### src/rtl/service_1_time_keeper.sv
// service_1_time_keeper: consumer end of the service_1 time-set interface.
//   Captures a BCD HH:MM word on a legal load, keeps 24 h time with internal
//   seconds, and drives a 4-digit multiplexed active-low 7-segment display.
// Ports:
//   clk, reset (async, active-high)
//   load, num_in[15:0] {H1,H0,M1,M0}   : load request and BCD time word
//   setting, sel_in[3:0]               : setter active (pause + blink), digit under edit
//   time_out[15:0], sec_out[5:0]       : current BCD time, binary seconds
//   min_tick, valid, load_err          : minute pulse, time-loaded flag, rejected-load pulse
//   an[3:0], seg[6:0]                  : digit enables / segments {g,f,e,d,c,b,a}, active-low
// Optional feature: define LEADING_ZERO_BLANK_EN to blank a zero H1 digit in RUN/HOLD.
module service_1_time_keeper #(
  parameter int TICK_DIV  = 100_000_000,
  parameter int SCAN_DIV  = 100_000,
  parameter int BLINK_DIV = 25_000_000
) (
  input  logic        clk,
  input  logic        reset,
  input  logic        load,
  input  logic [15:0] num_in,
  input  logic        setting,
  input  logic [3:0]  sel_in,
  output logic [15:0] time_out,
  output logic [5:0]  sec_out,
  output logic        min_tick,
  output logic        valid,
  output logic        load_err,
  output logic [3:0]  an,
  output logic [6:0]  seg
);

  localparam int TW = (TICK_DIV  > 1) ? $clog2(TICK_DIV)  : 1;
  localparam int SW = (SCAN_DIV  > 1) ? $clog2(SCAN_DIV)  : 1;
  localparam int BW = (BLINK_DIV > 1) ? $clog2(BLINK_DIV) : 1;

  localparam logic [TW-1:0] TICK_LAST  = TW'(TICK_DIV - 1);
  localparam logic [SW-1:0] SCAN_LAST  = SW'(SCAN_DIV - 1);
  localparam logic [BW-1:0] BLINK_LAST = BW'(BLINK_DIV - 1);

  localparam logic [6:0] SEG_DASH  = 7'h3F;
  localparam logic [6:0] SEG_BLANK = 7'h7F;

  typedef enum logic [1:0] {IDLE, RUN, HOLD} state_t;
  state_t state, next_state;

  logic [TW-1:0] presc;
  logic [SW-1:0] scan_cnt;
  logic [BW-1:0] blink_cnt;
  logic          blink_ph;
  logic [1:0]    dig;

  // Load legality: hours 00..23, minutes 00..59, all nibbles BCD.
  logic legal, load_ok, load_bad;
  assign legal = (num_in[15:12] <= 4'd2) && (num_in[11:8] <= 4'd9) &&
                 !((num_in[15:12] == 4'd2) && (num_in[11:8] > 4'd3)) &&
                 (num_in[7:4] <= 4'd5) && (num_in[3:0] <= 4'd9);
  assign load_ok  = load && legal;
  assign load_bad = load && !legal;

  logic tick;
  assign tick = (state == RUN) && (presc == TICK_LAST);

  // Next-state logic; a legal load overrides the normal transitions and
  // picks RUN or HOLD from the setter level seen in the same cycle.
  always_comb begin
    next_state = state;
    case (state)
      IDLE:    next_state = IDLE;
      RUN:     if (setting) next_state = HOLD;
      HOLD:    if (!setting) next_state = RUN;
      default: next_state = IDLE;
    endcase
    if (load_ok) next_state = setting ? HOLD : RUN;
  end

  always_ff @(posedge clk or posedge reset) begin
    if (reset) state <= IDLE;
    else       state <= next_state;
  end

  // BCD minute increment with 23:59 -> 00:00 wrap.
  logic [15:0] time_inc;
  always_comb begin
    time_inc = time_out;
    if (time_out == 16'h2359) begin
      time_inc = 16'h0000;
    end else if (time_out[3:0] != 4'd9) begin
      time_inc[3:0] = time_out[3:0] + 4'd1;
    end else begin
      time_inc[3:0] = 4'd0;
      if (time_out[7:4] != 4'd5) begin
        time_inc[7:4] = time_out[7:4] + 4'd1;
      end else begin
        time_inc[7:4] = 4'd0;
        if (time_out[11:8] != 4'd9) begin
          time_inc[11:8] = time_out[11:8] + 4'd1;
        end else begin
          time_inc[11:8]  = 4'd0;
          time_inc[15:12] = time_out[15:12] + 4'd1;
        end
      end
    end
  end

  // Timekeeping datapath. A load takes priority over a coincident tick.
  always_ff @(posedge clk or posedge reset) begin
    if (reset) begin
      time_out <= 16'h0000;
      sec_out  <= 6'd0;
      presc    <= '0;
      min_tick <= 1'b0;
      valid    <= 1'b0;
      load_err <= 1'b0;
    end else begin
      min_tick <= 1'b0;
      load_err <= load_bad;
      if (load_ok) begin
        time_out <= num_in;
        sec_out  <= 6'd0;
        presc    <= '0;
        valid    <= 1'b1;
      end else if (state == RUN) begin
        if (tick) begin
          presc <= '0;
          if (sec_out == 6'd59) begin
            sec_out  <= 6'd0;
            time_out <= time_inc;
            min_tick <= 1'b1;
          end else begin
            sec_out <= sec_out + 6'd1;
          end
        end else begin
          presc <= presc + 1'b1;
        end
      end
    end
  end

  function automatic logic [6:0] glyph(input logic [3:0] d);
    case (d)
      4'd0:    glyph = 7'h40;
      4'd1:    glyph = 7'h79;
      4'd2:    glyph = 7'h24;
      4'd3:    glyph = 7'h30;
      4'd4:    glyph = 7'h19;
      4'd5:    glyph = 7'h12;
      4'd6:    glyph = 7'h02;
      4'd7:    glyph = 7'h78;
      4'd8:    glyph = 7'h00;
      4'd9:    glyph = 7'h10;
      default: glyph = SEG_DASH;
    endcase
  endfunction

  logic [3:0] cur_nib;
  logic [3:0] an_next;
  logic [6:0] seg_next;
  always_comb begin
    case (dig)
      2'd0:    cur_nib = time_out[3:0];
      2'd1:    cur_nib = time_out[7:4];
      2'd2:    cur_nib = time_out[11:8];
      default: cur_nib = time_out[15:12];
    endcase
    an_next  = ~(4'b0001 << dig);
    seg_next = SEG_DASH;
    if (state != IDLE) begin
      seg_next = glyph(cur_nib);
`ifdef LEADING_ZERO_BLANK_EN
      if ((dig == 2'd3) && (cur_nib == 4'd0)) seg_next = SEG_BLANK;
`endif
      if ((state == HOLD) && blink_ph && sel_in[dig]) seg_next = SEG_BLANK;
    end
  end

  // Scan and blink counters run freely; an/seg are registered together so
  // the enabled digit and its segments always change on the same edge.
  always_ff @(posedge clk or posedge reset) begin
    if (reset) begin
      scan_cnt  <= '0;
      dig       <= 2'd0;
      blink_cnt <= '0;
      blink_ph  <= 1'b0;
      an        <= 4'b1110;
      seg       <= SEG_DASH;
    end else begin
      if (scan_cnt == SCAN_LAST) begin
        scan_cnt <= '0;
        dig      <= dig + 2'd1;
      end else begin
        scan_cnt <= scan_cnt + 1'b1;
      end
      if (blink_cnt == BLINK_LAST) begin
        blink_cnt <= '0;
        blink_ph  <= ~blink_ph;
      end else begin
        blink_cnt <= blink_cnt + 1'b1;
      end
      an  <= an_next;
      seg <= seg_next;
    end
  end

endmodule
### config.mk
export PLATFORM = ihp-sg13g2
export DESIGN_NAME = service_1_time_keeper
export DESIGN_NICKNAME = d
export VERILOG_FILES = /design/src/rtl/service_1_time_keeper.sv
export SDC_FILE = /design/constraint.sdc
export NUM_CORES = 1
export LEC_CHECK = 0
export ABC_AREA = 1
export ABC_CLOCK_PERIOD_IN_PS = 6300
export BUFFER_PORTS_ARGS = -buffer_cell sg13g2_buf_2
export CAP_MARGIN = 20
export CORE_MARGIN = 20
export CORE_UTILIZATION = 40
export DETAILED_ROUTE_END_ITERATION = 10
export HOLD_SLACK_MARGIN = 0.06
export MAX_ROUTING_LAYER = Metal4
export PLACE_DENSITY = 0.66
export SLEW_MARGIN = 0
export SYNTH_ARGS = -nofsm -noshare
export SYNTH_HDL_FRONTEND = slang
export SYNTH_SLANG_ARGS = --single-unit
### constraint.sdc
create_clock -name clk -period 6.3 [get_ports clk]
set_input_delay 0.945 -clock clk [delete_from_list [all_inputs] [get_ports clk]]
set_output_delay 0.945 -clock clk [all_outputs]
set_load 0.05 [all_outputs]
# After elaboration in Yosys (flattened, before gate mapping)

Memories as Yosys holds them, arrays and structs flattened.
Index checks and enable logic that the tools add are counted.
Widths: inputs -> output; s select.

$add $sub $neg: 9
Order comparisons: 6
Eq/ne operators: 18
Shift operators: 1
Mux-type cells: 34
Bitwise operators: 2
Reductions and logical operators: 23

Operator list:

| kind                  | number |
|---|---|
| $mux 27               | 3 |
| $mux 16               | 5 |
| $add 27x1->27 const B | 1 |
| $eq 27x27->1 const B  | 1 |
| $add 25x1->25 const B | 1 |
| $eq 25x25->1 const B  | 1 |
| $mux 25               | 1 |
| $mux 6                | 4 |
| $add 17x1->17 const B | 1 |
| $eq 17x17->1 const B  | 1 |
| $mux 17               | 1 |
| $add 4x1->4 const B   | 4 |
| $eq 16x14->1 const B  | 1 |
| $mux 4                | 4 |
| $ne 3x3->1 const B    | 5 |
| $mux 7                | 2 |
| $mux 12               | 1 |
| $pmux 4 s3            | 1 |
| $logic_and 1x1->1     | 10 |
| $le 4x4->1 const B    | 2 |
| $mux 2                | 4 |
| $mux 8                | 1 |
| $ne 4x4->1 const B    | 2 |
| $reduce_bool 2->1     | 4 |
| 24 further kinds      | 32 |

Register bits: 110
Memory bits (read-only): 112
Input port bits: 24
Word-level logic and storage cells: 110
Memories: 1

Memory list:

| memory           | words | bits a word | read ports | clocked after memory_dff | write ports | RTL line | source |
|---|---|---|---|---|---|---|---|
| (name not given) | 16    | 7           | 1          | 0                        | 0           | 140      | `case (d)` |

# Depth between registers and ports, before layout

Gate-level depths: netlist of the first run.

Depth after elaboration: 9
Mapped depth: 15
Mapped depth without buffers: 15

# Least setup slack after synthesis of the first run

Ideal clock, no wire load.

Path type: input to register
Start point: input num_in[14]
End point: register time_out[14]
Setup time: 0.126 ns
Data arrival time: 2.140 ns
Required time: 6.174 ns
Slack: 4.035 ns
Stages on the path: 14
Cell sequence: nor3_1 o21ai_1 nor4_1 nand2_1 buf_1 nand2_2 nand2_2 nor2b_2 buf_8 nand2_2 nor2b_2 inv_1 nor3_1 nor3_1

Cells in the longest elaborated chain, start to end: 9
Elaborated cells between the ends (all ways): 17
Classes of those cells: order compare: 1; eq/ne: 4; mux: 1; reduce/logical: 11

RTL lines:

| element                                            | RTL line | source |
|---|---|---|
| from (decl)                                        | 20       | `input logic [15:0] num_in,` |
| branches (longest 9 deep; another with $le 4x2->1) | -        |  |
| to (signal assigned)                               | 118      | `time_out <= num_in;` |
| to (signal assigned)                               | 127      | `time_out <= time_inc;` |
| to (decl)                                          | 23       | `output logic [15:0] time_out,` |

Parallel ways; which one is timed is not known.
A chain may end at the register's enable or synchronous reset.

# Worst setup path in the final report of the first run

Same ends and word-level chain as after synthesis.

==> reports/results.txt, run 1 <==
Status -> complete, but fails checks
Violated checks -> fanout limit
Register clock-pin slew on the reported worst setup and hold paths -> 0.03 ns
Total leakage power -> 876 nW
DRT Wirelength -> 17.7 mm
Most Frequent Cell on Critical Path -> nor3_1
Crit Path Class -> in2reg
Required time worst endpoint -> 6.47 ns
Worst Path Arrival -> 2.93 ns
Vias in the first global route -> 4796
Max-fanout violation count -> 1
Remaining global-route overflow -> 0
Critical-path maximum fanout -> 8
Seq/Total Area, Yosys -> 53.7%
Fin cells -> 762
Chip width -> 198 um
Core footprint -> 24500 um2
Worst hold path class -> reg2reg
Max rail drop VDD -> 0.00333 V
Final Cell Area -> 11400 um2
# Taps -> 0
Final Hold Violating Endpoints -> 0
Max Slew Vio Count -> 0
Die area -> 39300 um2
Final antenna-violating net count -> 0
Slew HR -> 83.8%
Cells after synthesis -> 666
Max Cap Viol -> 0
Die Ht -> 198 um
Final setup viols -> 0
Cell count after placement -> 743
Yosys cell types -> 27
PwrDens -> 152 nW/um2
Clock Path Buffers -> 2
Share of cells above drive strength 1 -> 12.7%
Row Count -> 41
Post-CTS Setup Bufs -> 0
Post-DP HPWL -> 13.9 mm
Largest net degree at the start of global routing -> 17
Warnings from Yosys -> 1
# DRC -> 0
Post-DP Area -> 10700 um2
Routed wl Metal4 -> 458 um
RSZ-0062 raised after global routing -> no
CTS buffer count -> 17
# resized after CTS -> 0
Initial core utilization -> 41.0%
Design Power -> 1.74 mW
Metal3 Wirelength -> 7.77 mm
PortBufs -> 59
Yosys reg bits -> 110
Post-Route Skew -> 0.00959 ns
WL per Instance -> 23.2 um
Worst-margin pin slew -> 0.405 ns
Post-Syn Area -> 10000 um2
H-tree level count -> 4
CTS sink cnt -> 110
Layout area overhead -> 14.0%
Worst-skew pair later-pin latency -> 0.30 ns
Max Clk Rate -> 362 MHz
Crit path cell chain -> buf_2, nor3_1, o21ai_1, nor4_1, nand2_1, buf_1, buf_1, nand2_1, nand2_2, nor2b_2, nand2_2, nor2b_2, inv_1, nor3_1, nor3_1
Slowest CP cell -> nand2_1
CTS tree -> built
Nets -> 786
Post-Synthesis Net Count -> 690
Critical Path Start Type -> input pin
Cts hold-fix bufs -> 0
Crit path capture type -> register
Clk root buf -> buf_8
Final TNS setup -> 0 ns
First-pass GRT wire length -> 28.9 mm
Top Ports -> 60
Syn avg cell area -> 15.1 um2
Initial antenna violation count -> 0
Diode count -> 0
DRT Pass-1 Iters -> 4
Gr usage total -> 8.63%
GPL Wtd Cong -> 0.627
Period minus WS final -> 2.76 ns
Wl on Metal2 -> 9.46 mm
Slowest stage delay, CP -> 0.25 ns
Vias per cell -> 6.04
Initial detailed-routing violation count -> 290
Via count -> 4600
Fin crit share -> 43.9%
## worst paths after layout
kind	from	end	slack [ns]	cells past startpoint
max in group asynchronous	reset	presc[15]	4.13	7
min in group asynchronous	reset	blink_cnt[24]	0.99	2
worst max register to register	state[0]	time_out[14]	4.27	13
worst min-delay path	scan_cnt[0]	scan_cnt[0]	0.27	1
worst max-delay path	num_in[14]	time_out[14]	3.54	15
worst min register to register	scan_cnt[0]	scan_cnt[0]	0.27	1
## cell families (layout without fill, tap and decap cells)
kind of cell           after synthesis  count (layout)  share of synthesized area (%)
buffers and inverters              133             229                           7.66
XOR/XNOR                            25              25                           3.62
AND/OR/NAND/NOR                    291             291                           24.8
flip-flops                         110             110                           53.7
AO/OA/AOI/OAI                      107             107                           10.2
## power by group
| part | internal [mW] | switching, mW |
|---|---|---|
| logic | 0.0434 | 0.0856 |
| registers | 1.01 | 0.0242 |
| clock network | 0.381 | 0.193 |
## metrics by stage
step / utilization [%] / hold slack (ns) / setup slack (ns)
floorplan: - / 0.248 / 3.26
global placement: 43.6 / 0.259 / 3.36
detailed placement: 43.6 / 0.261 / 3.28
CTS: 46.7 / 0.271 / 3.58
global route: 46.7 / 0.281 / 3.36
finish: 46.7 / 0.270 / 3.54
## final cells by class
cell class	count	area, um2
multi-input combinational	423	3870
clock buffer	17	749
timing repair buffer	86	731
sequential	110	5390
fill	1437	13000
inverter	124	679
clock inverter	2	10.9
## state kept, by name, summed over array words and instances, names as in the netlist
signal     count
sec_out        6
min_tick       1
blink_ph       1
presc         27
an             4
dig            2
scan_cnt      17
state          2
seg            7
blink_cnt     25
valid          1
time_out      16
load_err       1
## cells in the mapped netlist
cell | instances | area, um2
nand2_1 | 72 | 523
dfrbpq_1 | 110 | 5390
a22oi_1 | 15 | 163
nor2b_2 | 3 | 38.1
nand3_1 | 34 | 308
nor2b_1 | 14 | 127
and2_1 | 2 | 18.1
nor2_2 | 2 | 21.8
nor3_2 | 5 | 81.6
nand2b_1 | 4 | 36.3
a21oi_1 | 37 | 336
a221oi_1 | 5 | 72.6
inv_1 | 122 | 664
buf_4 | 1 | 14.5
nor3_1 | 50 | 454
nor4_1 | 8 | 87.1
xor2_1 | 7 | 102
nand2_2 | 9 | 98.0
and3_1 | 1 | 12.7
buf_8 | 1 | 23.6
xnor2_1 | 18 | 261
nand4_1 | 11 | 120
buf_1 | 7 | 50.8
nand3b_1 | 1 | 12.7
nor2_1 | 75 | 544
o21ai_1 | 50 | 454
inv_2 | 2 | 14.5
## worst max-delay path: cells and delay by family
family                 cells  cell delay (ns)
AND/OR/NAND/NOR           10             1.40
buffers and inverters      4             0.51
AO/OA/AOI/OAI              1             0.07
## cell usage in the layout (no fill, tap or decap), types with 18 or more instances in the layout
cell type	n
a21oi_1	37
buf_1	27
buf_2	59
dfrbpq_1	110
inv_1	124
nand2_1	72
nand3_1	34
nor2_1	75
nor3_1	50
o21ai_1	50
xnor2_1	18
## layer usage
layer | vias to the layer above | global-route usage (%) | share of wire [%]
Metal5 | - | - | 0
Metal4 | 0 | 0.240 | 2.6
Metal3 | 101 | 10.2 | 44
Metal2 | 2049 | 15.1 | 53
Metal1 | 2450 | - | -
No activity file was read; power rests on OpenSTA's default activity.
==> run 2: changes to the inputs <==
ABC_CLOCK_PERIOD_IN_PS = 2410   (was 6300)
PLACE_DENSITY = 0.68   (was 0.66)
clock period = 2.41 ns   (was 6.3 ns; I/O delays follow)
==> reports/results.txt, run 2 (same netlist as run 1, synthesis figures left out) <==
Status -> complete, but fails checks (unchanged)
Violated checks -> fanout limit (unchanged)
WHS Path Cells -> 2 (was 1)
Fin crit share -> 78.1%
GPL Wtd Cong -> 0.638 (was 0.627)
Via count -> 4491 (was 4600)
Final TNS setup -> 0 ns (unchanged)
Critical Path Start Type -> register (was input pin)
Die area -> 39300 um2 (unchanged)
Top flop regs -> presc x27, blink_cnt x25, scan_cnt x17 (unchanged)
Max reg flops -> 27 (unchanged)
Share of cells above drive strength 1 -> 12.8% (was 12.7%)
WL per Instance -> 21.6 um (was 23.2 um)
First-pass GRT wire length -> 27.5 mm (was 28.9 mm)
H-tree level count -> 4 (unchanged)
Post-DP Area -> 10700 um2 (about the same)
Final Hold Violating Endpoints -> 0 (unchanged)
Critical-path maximum fanout -> 8 (unchanged)
Crit Path Class -> reg2reg (was in2reg)
Worst-skew pair later-pin latency -> 0.31 ns (was 0.30 ns)
Core footprint -> 24500 um2 (unchanged)
Hold Crit Endpoint -> state[0] (was scan_cnt[0])
Most frequent cells in the layout -> inv_1, dfrbpq_1, nor2_1 (unchanged)
Post-DP HPWL -> 13.0 mm (was 13.9 mm)
Worst Path Arrival -> 2.06 ns (was 2.93 ns)
DRT Wirelength -> 16.5 mm (was 17.7 mm)
Max Cap Viol -> 0 (unchanged)
Largest net degree at the start of global routing -> 17 (unchanged)
Gr usage total -> 8.29% (was 8.63%)
CTS buffer count -> 17 (unchanged)
PwrDens -> 394 nW/um2 (was 152 nW/um2)
Reg2Reg Depth -> 13 (unchanged)
Routed wl Metal4 -> 262 um (was 458 um)
Max Clk Rate -> 531 MHz
Final antenna-violating net count -> 0 (unchanged)
Register clock-pin slew on the reported worst setup and hold paths -> 0.03 ns (about the same)
Reg2reg end -> time_out[14] (unchanged)
Crit path capture type -> register (unchanged)
Worst-margin pin slew -> 0.403 ns (was 0.405 ns)
Period minus WS final -> 1.88 ns
Layout area overhead -> 14.2% (was 14.0%)
Commonest non-fill, non-tap cell in the layout -> inv_1 (unchanged)
Top Ports -> 60 (unchanged)
Worst hold path class -> in2reg (was reg2reg)
Initial core utilization -> 41.0% (unchanged)
Cts hold-fix bufs -> 0 (unchanged)
Design Power -> 4.52 mW (was 1.74 mW)
Chip width -> 198 um (unchanged)
WHS -> 0.196 ns (was 0.270 ns)
Remaining global-route overflow -> 0 (unchanged)
Diode count -> 0 (unchanged)
Initial detailed-routing violation count -> 205 (was 290)
Wl on Metal2 -> 8.43 mm (was 9.46 mm)
RSZ-0062 raised after global routing -> no (unchanged)
# resized after CTS -> 0 (unchanged)
PortBufs -> 59 (unchanged)
Post-layout util -> 46.8% (was 46.7%)
Vias per cell -> 5.87 (was 6.04)
Final setup viols -> 0 (unchanged)
Post-Route Skew -> 0.0169 ns (was 0.00959 ns)
DRT Pass-1 Iters -> 4 (unchanged)
Initial antenna violation count -> 0 (unchanged)
# Taps -> 0 (unchanged)
Slew HR -> 83.9% (was 83.8%)
Nets -> 789 (was 786)
Clock Path Buffers -> 2 (unchanged)
CTS sink cnt -> 110 (unchanged)
Required time worst endpoint -> 2.58 ns (was 6.47 ns)
# DRC -> 0 (unchanged)
Max-fanout violation count -> 1 (unchanged)
Post-CTS Setup Bufs -> 0 (unchanged)
Vias in the first global route -> 4732 (was 4796)
Total leakage power -> 871 nW (was 876 nW)
Worst r2r src -> presc[4] (was state[0])
Final Cell Area -> 11500 um2 (was 11400 um2)
Most flop-heavy register -> presc (unchanged)
Max Slew Vio Count -> 0 (unchanged)
CTS tree -> built (unchanged)
Die Ht -> 198 um (unchanged)
Row Count -> 41 (unchanged)
Metal3 Wirelength -> 7.82 mm (was 7.77 mm)
R2R setup slack -> 0.53 ns (was 4.27 ns)
Clk root buf -> buf_8 (unchanged)
Max rail drop VDD -> 0.00960 V (was 0.00333 V)
Hold path startpoint -> setting (was scan_cnt[0])
==> run 2: cell count changes in the layout (fill, tap and decap cells not counted), sizes merged <==
cell and delta:
buf +3
==> run 2: layout make-up <==
| class | instances | area [um2] |
|---|---|---|
| clock buffers | 17 | 749 |
| clock inverters | 2 | 10.9 |
| fillers | 1452 | 13000 |
| inverters | 124 | 680 |
| multi-input cells | 423 | 3870 |
| flip-flops and latches | 110 | 5390 |
| repair buffers | 89 | 753 |
==> run 2: critical path, cell delays in order, from the launching register on <==
cell,delay (ns)
dfrbpq_1,0.20
inv_1,0.06
nor3_1,0.12
nand3_1,0.16
inv_1,0.10
nand3_1,0.20
nand2_2,0.12
nand2_2,0.12
nor2b_2,0.18
nand2_2,0.15
nor2b_2,0.12
inv_1,0.09
nor3_1,0.09
nor3_1,0.05
==> run 2: worst max path at each step <==
stage	cells after the start	slack [ns]	from	end
floorplan	14	0.73	num_in[14]	time_out[14]
global placement	13	0.36	num_in[14]	time_out[14]
detailed placement	13	0.31	num_in[14]	time_out[14]
CTS	13	0.52	presc[4]	time_out[14]
global route	13	0.28	presc[2]	time_out[13]
finish	13	0.53	presc[4]	time_out[14]
==> run 2: power breakdown <==
group          total, mW  internal (mW)  switching [mW]
sequential          2.70           2.63          0.0634
clock               1.49          0.996           0.494
combinational      0.330          0.114           0.216
==> run 2: metrics by stage <==
step                worst slack, ns  cells
floorplan                     0.728    666
global placement              0.356    746
detailed placement            0.307    746
CTS                           0.523    765
global route                  0.284    765
finish                        0.527    765
==> run 2: routing by layer <==
| layer | track usage [%] | vias up | part of all wire, % |
|---|---|---|---|
| Metal1 | - | 2451 | - |
| Metal2 | 14.3 | 1985 | 51 |
| Metal3 | 10.0 | 55 | 47 |
| Metal4 | 0 | 0 | 1.6 |
| Metal5 | - | - | 0 |
